### config.mk
export PLATFORM = ihp-sg13g2
export DESIGN_NAME = ascii_frame_decoder_flat
export DESIGN_NICKNAME = d
export VERILOG_FILES = /design/src/rtl/ascii_frame_decoder_if.sv /design/src/rtl/ascii_frame_decoder.sv /design/src/flat_wrapper.sv
export SDC_FILE = /design/constraint.sdc
export NUM_CORES = 1
export LEC_CHECK = 0
export ABC_AREA = 1
export BUFFER_PORTS_ARGS = -buffer_cell sg13g2_buf_2
export CAP_MARGIN = 40
export CORE_UTILIZATION = 65
export CTS_CLUSTER_SIZE = 5
export DETAILED_ROUTE_END_ITERATION = 8
export PLACE_DENSITY = 0.85
export SLEW_MARGIN = 40
export SYNTH_ARGS = -nofsm -noshare
export SYNTH_HDL_FRONTEND = slang
export SYNTH_SLANG_ARGS = --single-unit
### constraint.sdc
create_clock -name clk -period 4.86 [get_ports clk]
set_input_delay 0.243 -clock clk [delete_from_list [all_inputs] [get_ports clk]]
set_output_delay 0.243 -clock clk [all_outputs]
set_load 0.02 [all_outputs]
### src/rtl/ascii_frame_decoder_if.sv
// ascii_frame_decoder_if: received-byte input and decoded channel outputs of the frame decoder
interface ascii_frame_decoder_if #(
    parameter int NUM_CH = 2,
    parameter int OUT_W  = 20
);
    localparam int CW = NUM_CH > 1 ? $clog2(NUM_CH) : 1;
    logic [7:0]              pi_data;
    logic                    pi_sig;
    logic [NUM_CH*OUT_W-1:0] data_dis;
    logic                    dout_valid;
    logic [CW-1:0]           dout_ch;
    logic                    err_pulse;
    logic [2:0]              err_code;
    logic                    busy;
    modport master (
        output pi_data, pi_sig,
        input  data_dis, dout_valid, dout_ch, err_pulse, err_code, busy
    );
    modport slave (
        input  pi_data, pi_sig,
        output data_dis, dout_valid, dout_ch, err_pulse, err_code, busy
    );
endinterface

### src/rtl/ascii_frame_decoder.sv
// ascii_frame_decoder: parses "$<ch><digits>CR" byte frames into per-channel held values
module ascii_frame_decoder #(
    parameter int         NUM_CH      = 2,
    parameter int         MAX_DIGITS  = 5,
    parameter int         OUT_W       = 20,
    parameter logic [7:0] START_CHAR  = 8'h24,
    parameter logic [7:0] TERM_CHAR   = 8'h0D,
    parameter int         TIMEOUT_CYC = 500000
) (
    input logic               clk,
    input logic               rst,
    ascii_frame_decoder_if.slave bus
);
    localparam int CW = NUM_CH > 1 ? $clog2(NUM_CH) : 1;
    localparam int AW = OUT_W + 4;
    localparam logic [AW-1:0] MAXV = {4'b0, {OUT_W{1'b1}}};
    typedef enum logic [1:0] {IDLE, CHAN, DIGITS} state_t;
    state_t                  r_state, w_state_n;
    logic [AW-1:0]           r_acc, w_prod;
    logic [3:0]              r_cnt, w_d;
    logic                    r_ovf, r_valid, r_err, r_busy;
    logic [CW-1:0]           r_ch, r_dout_ch;
    logic [31:0]             r_tmo;
    logic [NUM_CH*OUT_W-1:0] r_data;
    logic [2:0]              r_code, w_code;
    logic                    w_is_dig, w_is_start, w_is_term, w_tmo, w_err, w_upd, w_clr, w_acc;

    assign w_d        = bus.pi_data[3:0];
    assign w_is_dig   = bus.pi_data >= 8'h30 && bus.pi_data <= 8'h39;
    assign w_is_start = bus.pi_data == START_CHAR;
    assign w_is_term  = bus.pi_data == TERM_CHAR;
    // accumulator is 4 bits wider than the output so acc*10+9 never wraps
    assign w_prod     = r_acc * AW'(10) + AW'(w_d);
    assign w_tmo      = TIMEOUT_CYC != 0 && r_state != IDLE && r_tmo == 32'(TIMEOUT_CYC);

    always_comb begin
        w_state_n = r_state;
        w_err     = 1'b0;
        w_code    = 3'd0;
        w_upd     = 1'b0;
        w_clr     = 1'b0;
        w_acc     = 1'b0;
        if (bus.pi_sig) begin
            case (r_state)
                IDLE: w_state_n = w_is_start ? CHAN : IDLE;
                CHAN: begin
                    if (w_is_dig && 32'(w_d) < NUM_CH) begin
                        w_clr     = 1'b1;
                        w_state_n = DIGITS;
                    end else begin
                        w_err     = 1'b1;
                        w_code    = w_is_dig ? 3'd1 : w_is_start ? 3'd7 : 3'd2;
                        w_state_n = w_is_start ? CHAN : IDLE;
                    end
                end
                DIGITS: begin
                    if (w_is_dig && r_cnt != 4'(MAX_DIGITS)) begin
                        w_acc = 1'b1;
                    end else if (w_is_term && r_cnt != 4'd0 && !r_ovf) begin
                        w_upd     = 1'b1;
                        w_state_n = IDLE;
                    end else begin
                        w_err     = 1'b1;
                        w_code    = w_is_dig ? 3'd3 : w_is_term ? (r_cnt == 4'd0 ? 3'd4 : 3'd5) :
                                    w_is_start ? 3'd7 : 3'd2;
                        w_state_n = (!w_is_dig && !w_is_term && w_is_start) ? CHAN : IDLE;
                    end
                end
                default: w_state_n = IDLE;
            endcase
        end else if (w_tmo) begin
            w_err     = 1'b1;
            w_code    = 3'd6;
            w_state_n = IDLE;
        end
    end

    always_ff @(posedge clk) begin
        if (rst) begin
            r_state   <= IDLE;
            r_acc     <= '0;
            r_cnt     <= '0;
            r_ovf     <= 1'b0;
            r_ch      <= '0;
            r_tmo     <= '0;
            r_data    <= '0;
            r_valid   <= 1'b0;
            r_dout_ch <= '0;
            r_err     <= 1'b0;
            r_code    <= '0;
            r_busy    <= 1'b0;
        end else begin
            r_state <= w_state_n;
            r_tmo   <= (bus.pi_sig || r_state == IDLE) ? '0 : r_tmo + 32'd1;
            if (w_clr) begin
                r_ch  <= CW'(w_d);
                r_acc <= '0;
                r_cnt <= '0;
                r_ovf <= 1'b0;
            end
            if (w_acc) begin
                r_acc <= w_prod > MAXV ? MAXV : w_prod;
                r_cnt <= r_cnt + 4'd1;
                r_ovf <= r_ovf | (w_prod > MAXV);
            end
            for (int k = 0; k < NUM_CH; k++)
                if (w_upd && r_ch == CW'(k)) r_data[k*OUT_W +: OUT_W] <= r_acc[OUT_W-1:0];
            if (w_upd) r_dout_ch <= r_ch;
            r_valid <= w_upd;
            r_err   <= w_err;
            if (w_err) r_code <= w_code;
            r_busy  <= w_state_n != IDLE;
        end
    end

    assign bus.data_dis   = r_data;
    assign bus.dout_valid = r_valid;
    assign bus.dout_ch    = r_dout_ch;
    assign bus.err_pulse  = r_err;
    assign bus.err_code   = r_code;
    assign bus.busy       = r_busy;
endmodule

### src/flat_wrapper.sv
// flat-port wrapper written by rule: the top's interface ports become plain ports
module ascii_frame_decoder_flat 
#(
    parameter int         NUM_CH      = 2,
    parameter int         MAX_DIGITS  = 5,
    parameter int         OUT_W       = 20,
    parameter logic [7:0] START_CHAR  = 8'h24,
    parameter logic [7:0] TERM_CHAR   = 8'h0D,
    parameter int         TIMEOUT_CYC = 500000
)
  (clk, rst, bus_pi_data, bus_pi_sig, bus_data_dis, bus_dout_valid, bus_dout_ch, bus_err_pulse, bus_err_code, bus_busy);
  ascii_frame_decoder_if #(.NUM_CH(NUM_CH), .OUT_W(OUT_W)) bus_i ();
  input logic clk;
  input logic rst;
  input wire logic [$bits(bus_i.pi_data)-1:0] bus_pi_data;
  input wire logic [$bits(bus_i.pi_sig)-1:0] bus_pi_sig;
  output wire logic [$bits(bus_i.data_dis)-1:0] bus_data_dis;
  output wire logic [$bits(bus_i.dout_valid)-1:0] bus_dout_valid;
  output wire logic [$bits(bus_i.dout_ch)-1:0] bus_dout_ch;
  output wire logic [$bits(bus_i.err_pulse)-1:0] bus_err_pulse;
  output wire logic [$bits(bus_i.err_code)-1:0] bus_err_code;
  output wire logic [$bits(bus_i.busy)-1:0] bus_busy;
  assign bus_i.pi_data = bus_pi_data;
  assign bus_i.pi_sig = bus_pi_sig;
  assign bus_data_dis = bus_i.data_dis;
  assign bus_dout_valid = bus_i.dout_valid;
  assign bus_dout_ch = bus_i.dout_ch;
  assign bus_err_pulse = bus_i.err_pulse;
  assign bus_err_code = bus_i.err_code;
  assign bus_busy = bus_i.busy;
  ascii_frame_decoder #(.NUM_CH(NUM_CH), .MAX_DIGITS(MAX_DIGITS), .OUT_W(OUT_W), .START_CHAR(START_CHAR), .TERM_CHAR(TERM_CHAR), .TIMEOUT_CYC(TIMEOUT_CYC)) u_core (.clk(clk), .rst(rst), .bus(bus_i));
endmodule
==> out/qor.yml, run 1 <==
skew_ns: 0.00624
timing.final.crit_share_pct: 56.8
syn_area_per_cell_sq_um: 14.3
yosys_warnings: 1
antenna_found_initial: 0
die_y_um: 171
timing.final.max_slew_violations: 0
cts_hold_buf: 0
grt_overflow: 0
failed_checks: "max-fanout violations"
max_slew_margin_pct: 87.6
p_seq_share_pct: 70.7
crit_path_end_kind: "register"
setup_tns_ns: 0
slowest_delay_ns: 0.21
numCtsBuffers: 17
pwr-share-clk_pct: 27.5
setup_viol: 0
diodes: 0
grt_setup_unrepaired: "no"
path_class: "register to register"
layout_common_cells: "inv_1 (118), dfrbpq_1 (107), tiehi (107)"
power_density_nw_per_um2: 126
cts.sinks: 107
status: "finished with violations"
critPathLaunchType: "register"
ys_ff_latch: 107
cp_max_fo: 8
peakVddDrop_mv: 2.82
remaining_drc_errors: 0
n_tap_cell: 0
die-area_sq_um: 29200
critPathRequiredTime_ns: 5.07
clockBufferDepth: 2
cts_tree: "done"
worst_path_most_repeated_cell: "nand2_2"
arrival_ns: 2.97
io_pins: 58
finalHoldViolCount: 0
wl_per_cell_um: 18.2
wirelength_mm: 18.5
fin_crit_ns: 2.76
combPwrFrac_pct: 1.8
initialDrtViolationCount: 219
route.vias.total: 5349
die_x_um: 171
syn2layout_area_growth_pct: 11.4
worst_pin_slew_ns: 0.312
synthCells: 837
yosysSeqAreaShare_pct: 43.6
final_common_cell: "inv_1"
crit_chain: "buf_1 -> xnor2_1 -> nor2_1 -> nor2_1 -> nand2_1 -> xnor2_1 -> nor2b_2 -> nand2_2 -> nor2b_2 -> nand2_2 -> nor2b_2 -> nand2_2 -> nor2_2 -> nand3_1 -> nor2_2 -> nand2_2 -> nor3_2 -> nor2_2 -> buf_1 -> buf_1 -> nand3_1 -> nand2_2 -> a21oi_2"
drv_cap: 0
max_freq_mhz: 362
grt_pass1_wl_mm: 31.1
synth_area_sq_um: 12000
initial_utilization_pct: 67.1
finish.utilization_pct: 74.7
slowest_stage: "dfrbpq_1"
cts_setup_buffers: 0
dp_hpwl_mm: 14.6
critPathBufInv: 3
internal-power_mw: 1.45
drt_pass1_iterations: 4
hp-class: "primary input to register"
critPathTopFamily: "simple AND/OR/NAND/NOR gates"
p_sw_share_pct: 14.0
row_count: 35
drive_above_1_share_pct: 15.7
leakage_nw: 340
clk_pin_slew_worst_paths_ns: 0.04
routed_via_density: 5.26
synth_top_flop_cell: "dfrbpq_1"
nNetsFinal: 1024
grt_util_all_layers_pct: 8.93
power.switching_mw: 0.235
clock_latency_ns: 0.34
io_buffers: 57
drv_fanout: 1
drt.antenna.violating_nets: 0
core_area_sq_um: 17900
grt_pass1_vias: 5484
total_power_mw: 1.68
clock-root-buffer: "buf_4"
synth_cell_types: 35
htreeDepth: 4
cts_resized: 0
gp_congestion: 0.465
grt_max_degree: 17
==> power by group through the flow <==
stage                     Clock (mW)  Sequential [mW]  Combinational (mW)
after detailed placement           0             1.20              0.0291
after floorplan                    0             1.20              0.0226
final                          0.463             1.19              0.0310
after global routing           0.507             1.19              0.0361
after global placement             0             1.20              0.0292
after CTS                      0.474             1.19              0.0293
==> final timing paths <==
check	endpoint	slack, ns	from	depth (start not counted)
setup reg to reg	u_core.r_acc[5]	2.10	u_core.r_acc[4]	23
hold / removal	u_core.r_ch	0.13	bus_pi_data[0]	3
hold reg to reg	u_core.bus.data_dis[11]	0.29	u_core.bus.data_dis[11]	2
setup / recovery	u_core.r_acc[5]	2.10	u_core.r_acc[4]	23
==> Yosys cell counts (10+ instances only) <==
master    count  area share (%)
o21ai_1      61             4.6
nand2_2      38             3.4
nor4_1       10            0.91
buf_1        27             1.6
nand2_1      97             5.9
a21oi_1      65             4.9
nor3_1       39             2.9
buf_8        11             2.2
inv_1       113             5.1
dfrbpq_1    107              44
xor2_1       20             2.4
nor2_1       78             4.7
xnor2_1      37             4.5
nand3_1      42             3.2
a21oi_2      20             2.4
nor2b_1      11            0.83
==> area by class of cell <==
class / count / area [sq um]
Tie cell: 107 / 777
Timing Repair Buffer: 97 / 807
Fill cell: 851 / 4530
Clock buffer: 17 / 392
Multi-Input combinational cell: 569 / 5510
Clock inverter: 5 / 27.2
Inverter: 114 / 622
Sequential cell: 107 / 5240
==> cell families after synthesis <==
group / count (synthesis) / synth area share (%)
AND/OR/NAND/NOR: 363 / 26.7
AO/OA/AOI/OAI: 149 / 12.3
buffers and inverters: 160 / 10.4
flip-flops: 107 / 43.6
XOR/XNOR: 57 / 6.89
other: 1 / 0.0604
==> worst reg2reg max path, delay by kind of cell (launching register included) <==
kind | cells | stage delay (ns)
buffers and inverters | 3 | 0.51
and+or+nand+nor | 17 | 1.53
DFF | 1 | 0.21
xor gates and xnor gates | 2 | 0.33
AOI/OAI and AO/OA | 1 | 0.06
==> metrics by stage <==
step / cell area (sq um) / hold WS, ns / setup slack, ns / cells
floorplan: 12800 / 0.259 / 2.72 / 943
global placement: 13000 / 0.276 / 2.28 / 994
detailed placement: 13000 / 0.278 / 2.16 / 994
CTS: 13400 / 0.117 / 2.14 / 1016
global route: 13400 / 0.108 / 1.81 / 1016
finish: 13400 / 0.133 / 2.10 / 1016
==> routing by layer <==
| layer | global-route usage (%) | part of all wire (%) | routed length, um | vias up |
|---|---|---|---|---|
| Metal5 | 0 | 0.043 | 8 | - |
| Metal4 | 0 | 1.5 | 279 | 4 |
| Metal3 | 13.8 | 43 | 7950 | 69 |
| Metal2 | 22.8 | 55 | 10300 | 2260 |
| Metal1 | - | - | - | 3016 |
==> registers in the layout, summed over array words and instances (netlist names) <==
register and count:
u_core.r_tmo 32, u_core.r_ch 1, u_core.r_ovf 1, u_core.bus.dout_ch 1, u_core.bus.err_code 3, u_core.r_state 2, u_core.bus.busy 1, u_core.r_cnt 4
u_core.r_acc 20, u_core.bus.dout_valid 1, u_core.bus.data_dis 40, u_core.bus.err_pulse 1
(Power assumes the default switching activity.)
==> run 2, diff against run 1 <==
--- a/config.mk
+++ b/config.mk
@@ -8,10 +8,10 @@
 export ABC_AREA = 1
 export BUFFER_PORTS_ARGS = -buffer_cell sg13g2_buf_2
 export CAP_MARGIN = 40
-export CORE_UTILIZATION = 65
+export CORE_UTILIZATION = 60
 export CTS_CLUSTER_SIZE = 5
 export DETAILED_ROUTE_END_ITERATION = 8
-export PLACE_DENSITY = 0.85
+export PLACE_DENSITY = 0.79
 export SLEW_MARGIN = 40
 export SYNTH_ARGS = -nofsm -noshare
 export SYNTH_HDL_FRONTEND = slang
==> constraint.sdc (replaced) <==
create_clock -name clk -period 2.6 [get_ports clk]
set_input_delay 0.13 -clock clk [delete_from_list [all_inputs] [get_ports clk]]
set_output_delay 0.13 -clock clk [all_outputs]
set_load 0.02 [all_outputs]
==> run 2 against run 1 <==
  * The flow still finishes with violations (max-fanout violations)
  * Critical path depth shrank 2
  * First-iteration DRC count up 30%
  * Via count rose by 3.6%
  * Register-to-register slack lost 1.9 ns
  * Total power up 120%
  * Sequential power is 87% higher
  * Cell count up 2.0%
  * Cell area increased by 4.1%
  * Global-route usage decreased by 0.43 points
  * Routed wire length up 1.6%
  * Worst setup slack worse by 1.9 ns
==> out/qor.yml, run 2 (synthesis gave the netlist of run 1 again) <==
status: "finished with violations"
failed_checks: "max-fanout violations"
io_buffers: 57  # unchanged
worst_slack_ns: 0.244  # -1.86 ns
die_y_um: 176  # +3.2%
largest_reg_flops: 40  # unchanged
crit_chain: "xnor2_1 -> buf_1 -> and2_1 -> nor2_1 -> nand3_1 -> nor2b_2 -> nand2_2 -> nor2b_2 -> nand2_2 -> nor2b_2 -> nand2_2 -> nor2_2 -> nand3_1 -> nor2_2 -> nand2_2 -> nor3_2 -> nor2_2 -> buf_4 -> nand3_1 -> nand2_2 -> a21oi_2"
htreeDepth: 4  # unchanged
final_area_sq_um: 13900  # +4.1%
hp-class: "primary input to register"
max_slew_margin_pct: 90.1  # +2.5 points
row_count: 37  # +5.7%
finish.utilization_pct: 70.5  # -4.2 points
max_freq_mhz: 424  # +17%
dp_hpwl_mm: 14.4  # -1.2%
setup_viol: 0  # unchanged
syn2layout_area_growth_pct: 15.9
cts_tree: "done"
clock_latency_ns: 0.30  # -0.04 ns
worst_pin_slew_ns: 0.249  # -0.0629 ns
clockBufferDepth: 2  # unchanged
min_path_cells: 3  # unchanged
cp_max_fo: 8  # unchanged
holdCritStartpoint: "bus_pi_data[0]"
antenna_found_initial: 0  # unchanged
layout_common_cells: "inv_1 (118), tiehi (107), dfrbpq_1 (100)"
grt_util_all_layers_pct: 8.50  # -0.43 points
nNetsFinal: 1044  # +2.0%
initial_utilization_pct: 60.8  # -6.2 points
route.vias.total: 5540  # +3.6%
remaining_drc_errors: 0  # unchanged
timing.final.crit_share_pct: 90.6  # +34 points
critPathLaunchType: "register"
peakVddDrop_mv: 8.23  # +190%
slowest_stage: "dfrbpq_2"
leakage_nw: 435  # +28%
drv_cap: 0  # unchanged
core_area_sq_um: 19700  # +10%
drive_above_1_share_pct: 16.8  # +1.0 points
grt_pass1_wl_mm: 31.7  # +1.9%
cts.sinks: 107  # unchanged
drt.antenna.violating_nets: 0  # unchanged
finalHoldViolCount: 0  # unchanged
gp_congestion: 0.475  # +2.2%
grt_pass1_vias: 5667  # +3.3%
dp_slack_ns: 0.0434  # -2.12 ns
crit_path_start: "u_core.r_acc[5]"
wirelength_mm: 18.8  # +1.6%
drt_pass1_iterations: 4  # unchanged
io_pins: 58  # unchanged
clk_pin_slew_worst_paths_ns: 0.03  # about the same
initialDrtViolationCount: 284  # +30%
power_density_nw_per_um2: 265  # +110%
critPathRequiredTime_ns: 2.77  # -2.30 ns
arrival_ns: 2.53  # -0.44 ns
total_power_mw: 3.69  # +120%
routed_via_density: 5.35  # +1.6%
drv_fanout: 1  # unchanged
timing.final.max_slew_violations: 0  # unchanged
regToRegStartpoint: "u_core.r_acc[5]"
ff2ff_path_depth: 21  # -8.7%
die-area_sq_um: 31100  # +6.6%
diodes: 0  # unchanged
die_x_um: 176  # +3.2%
wl_per_cell_um: 18.1  # -0.38%
fin_crit_ns: 2.36  # -0.402 ns
slowest_delay_ns: 0.23  # +0.02 ns
final_common_cell: "inv_1"
worst_path_most_repeated_cell: "nand2_2"
clock-root-buffer: "buf_8"
path_class: "register to register"
numCtsBuffers: 17  # unchanged
skew_ns: 0.00476  # -0.00148 ns
grt_overflow: 0  # unchanged
crit_path_end_kind: "register"
place_area_sq_um: 13000  # +0.28%
n_tap_cell: 0  # unchanged
grt_max_degree: 17  # unchanged
==> run 2: cell type report <==
class / instances / area, sq um
fillers: 961 / 5820
clock inverters: 5 / 27.2
tie cells: 107 / 777
multi-input cells: 569 / 5510
flip-flops and latches: 107 / 5250
inverters: 114 / 622
clock buffers: 17 / 749
repair buffers: 117 / 980
==> run 2: stage by stage <==
step	TNS [ns]	std cells	hold WS (ns)
2_1_floorplan	0	943	0.256
4_1_cts	0	1020	0.00170
5_1_grt	-0.0158	1036	0.0619
3_3_place_gp	0	998	0.276
6_report	0	1036	0.0709
3_5_place_dp	0	998	0.278
==> run 2: power by group <==
| part | switching [mW] | internal, mW | total, mW |
|---|---|---|---|
| logic | 0.0449 | 0.0135 | 0.0585 |
| clock network | 0.473 | 0.927 | 1.40 |
| registers | 0.0000308 | 2.23 | 2.23 |
| total | 0.518 | 3.17 | 3.69 |
==> run 2: worst paths after layout <==
check | to | slack [ns]
max | u_core.r_acc[2] | 0.24
min | u_core.r_ch | 0.07
max reg2reg | u_core.r_acc[2] | 0.24
min reg2reg | u_core.bus.data_dis[16] | 0.28
==> run 2: repair_timing <==
| item | 4_1_cts | 5_1_grt |
|---|---|---|
| endpoints found under the setup margin | 0 | 20 |
| setup buffers | 0 | 15 |
| resized for setup | 0 | 10 |
| endpoints found under the hold margin | 0 | 2 |
| hold buffers | 0 | 1 |
==> run 2: critical path, delay by kind of cell (launching register included) <==
| kind | cells | cell delay [ns] |
|---|---|---|
| flops | 1 | 0.23 |
| compound gates | 1 | 0.07 |
| simple gates | 17 | 1.55 |
| buf+inv | 2 | 0.21 |
| xor+xnor | 1 | 0.16 |
==> run 2: routing by layer <==
| layer | up-vias | routed length (um) | track usage, % |
|---|---|---|---|
| Metal1 | 3043 | - | - |
| Metal2 | 2408 | 10200 | 21.7 |
| Metal3 | 89 | 8130 | 13.1 |
| Metal4 | 0 | 444 | 0.102 |
| Metal5 | - | 0 | 0 |
==> run 3, diff against run 2 <==
--- a/config.mk
+++ b/config.mk
@@ -8,10 +8,11 @@
 export ABC_AREA = 1
 export BUFFER_PORTS_ARGS = -buffer_cell sg13g2_buf_2
 export CAP_MARGIN = 40
-export CORE_UTILIZATION = 60
+export CORE_UTILIZATION = 61
+export CTS_BUF_LIST = sg13g2_buf_4
 export CTS_CLUSTER_SIZE = 5
 export DETAILED_ROUTE_END_ITERATION = 8
-export PLACE_DENSITY = 0.79
+export PLACE_DENSITY = 0.8
 export SLEW_MARGIN = 40
 export SYNTH_ARGS = -nofsm -noshare
 export SYNTH_HDL_FRONTEND = slang
==> run 3 against run 2 <==
  * The flow still finishes with violations (max-fanout violations)
  * Non-clock buffer count unchanged
  * Clock skew up 0.0058 ns
  * Total power down 22%
  * Worst hold slack worse by 0.0072 ns
  * Via count down 1.8%
  * Sequential cell count unchanged
  * Cell area down 3.7%
  * Cell count unchanged
  * Register-to-register slack worse by 0.04 ns
  * Largest power group unchanged
  * Highest routed layer unchanged
==> out/qor.yml, run 3 (synthesis gave the netlist of run 1 again) <==
die-area_sq_um: 30700  # -1.3%
grt_util_all_layers_pct: 8.40  # -0.10 points
fillers: 958  # -0.31%
fin_crit_ns: 2.40  # +0.0395 ns
wirelength_mm: 18.6  # -0.88%
initialDrtViolationCount: 238  # -16%
worst_path_most_repeated_cell: "nand2_2"
htreeDepth: 4  # unchanged
fin_hold_ws_ns: 0.0637  # -0.00725 ns
grt_setup_unrepaired: "no"
drt_pass1_iterations: 4  # unchanged
metal2_length_mm: 10.2  # -0.33%
arrival_ns: 2.57  # +0.04 ns
gp_congestion: 0.468  # -1.4%
route.vias.total: 5441  # -1.8%
timing.final.max_slew_violations: 0  # unchanged
syn2layout_area_growth_pct: 11.6
setup_viol: 0  # unchanged
grt_pass1_wl_mm: 31.1  # -1.8%
n_tap_cell: 0  # unchanged
grt_max_degree: 17  # unchanged
crit_chain: "nand2_2 -> o21ai_1 -> nand2_1 -> nand2_1 -> nand2_1 -> nand2_2 -> xnor2_1 -> nand2_2 -> nor2b_2 -> nand2_2 -> nor2b_2 -> nand2_2 -> nor2_2 -> nand3_1 -> nor2_2 -> nand2_2 -> nor3_2 -> nor2_2 -> buf_2 -> nand3_1 -> nand2_2 -> a21oi_2"
dr_wl_metal3_mm: 8.16  # +0.37%
finish.utilization_pct: 70.5  # about the same
slowest_stage: "dfrbpq_1"
critPathBufInv: 1  # -1
skew_ns: 0.0105  # +0.00577 ns
antenna_found_initial: 0  # unchanged
max_freq_mhz: 417  # -1.6%
row_count: 36  # -2.7%
total_power_mw: 2.87  # -22%
io_pins: 58  # unchanged
peakVddDrop_mv: 2.60  # -68%
multi_input_area_sq_um: 5510  # unchanged
die_x_um: 175  # -0.66%
die_y_um: 175  # -0.66%
critPathLaunchType: "register"
drive_above_1_share_pct: 16.5  # -0.29 points
drv_fanout: 1  # unchanged
clk_pin_slew_worst_paths_ns: 0.05  # +0.02 ns
clock_latency_ns: 0.30  # about the same
io_buffers: 57  # unchanged
remaining_drc_errors: 0  # unchanged
largest_reg_flops: 40  # unchanged
nNetsFinal: 1044  # unchanged
critPathTopFamily: "simple AND/OR/NAND/NOR gates"
diodes: 0  # unchanged
stdcell_count: 1036  # unchanged
path_class: "register to register"
slowest_delay_ns: 0.28  # +0.05 ns
finalHoldViolCount: 0  # unchanged
clockBufferDepth: 2  # unchanged
critPathRequiredTime_ns: 2.78  # about the same
grt_pass1_vias: 5553  # -2.0%
max_slew_margin_pct: 89.9  # -0.17 points
leakage_nw: 402  # -7.5%
dp_hpwl_mm: 14.7  # +2.3%
cts_tree: "done"
numCtsBuffers: 17  # unchanged
crit_path_end_kind: "register"
power_density_nw_per_um2: 214  # -19%
cts.sinks: 107  # unchanged
clock-root-buffer: "buf_4"
failed_checks: "max-fanout violations"
layout_common_cells: "inv_1 (118), tiehi (107), dfrbpq_1 (102)"
dp.cells: 1001  # +0.30%
core_area_sq_um: 19000  # -3.7%
timing.final.crit_share_pct: 92.1  # +1.5 points
initial_utilization_pct: 63.2  # +2.3 points
hp-class: "primary input to register"
drt.antenna.violating_nets: 0  # unchanged
drv_cap: 0  # unchanged
routed_via_density: 5.25  # -1.8%
wl_per_cell_um: 18.0  # -0.88%
metal4RoutedLength_um: 283  # -36%
cp_max_fo: 8  # unchanged
status: "finished with violations"
regArea_sq_um: 5250  # about the same
grt_overflow: 0  # unchanged
final_common_cell: "inv_1"
worst_pin_slew_ns: 0.253  # +0.00424 ns
setup_tns_ns: 0  # unchanged
-- run 3: cell types whose count changed in the layout (fill, tap and decap cells not counted) --
| cell | delta |
|---|---|
| buf_4 | +16 |
| buf_8 | -1 |
| dfrbpq_2 | -2 |
| buf_1 | +1 |
| buf_16 | -16 |
| dfrbpq_1 | +2 |
-- run 3: through the flow --
stage               cell area (sq um)  setup slack [ns]
CTS                             13300            0.0564
global placement                13000             0.209
global route                    13400           0.00289
detailed placement              13000            0.0833
floorplan                       12800             0.462
finish                          13400             0.204
-- run 3: tightest hold or removal path, cell delays in order --
cell,delay (ns)
buf_2,0.08
nor2_1,0.07
nor3_1,0.05
-- run 3: where the power goes --
part,internal [mW],switching (mW)
combinational,0.0137,0.0446
sequential,2.21,0.0000343
clock,0.245,0.350
total,2.47,0.394
-- run 3: path summary, 6_finish.rpt --
kind                          start                     end  slack [ns]  depth (start not counted)
max reg2reg         u_core.r_acc[2]         u_core.r_acc[5]        0.20                         22
max                 u_core.r_acc[2]         u_core.r_acc[5]        0.20                         22
min reg2reg  u_core.bus.data_dis[3]  u_core.bus.data_dis[3]        0.29                          2
min                      bus_pi_sig       u_core.r_state[0]        0.06                          3
-- run 3: cell type report --
type	count	area share (%)
clock buffer	17	1.84
clock inverter	5	0.203
inverter	114	4.64
multi-input combinational	569	41.1
sequential	107	39.2
tie	107	5.79
timing repair buffer	117	7.25
-- run 3: repair_timing --
action                                  CTS  global route
hold buffers                              1             0
setup buffers                             0            12
resized for setup                         0             6
endpoints found under the setup margin    0            21
endpoints found under the hold margin     2             0
-- run 3: per-layer routing --
layer	part of all wire (%)	GRT usage, %	vias to the layer above
Metal4	1.5	0	0
Metal1	-	-	3049
Metal5	0	0	-
Metal3	44	13.1	62
Metal2	55	21.4	2330
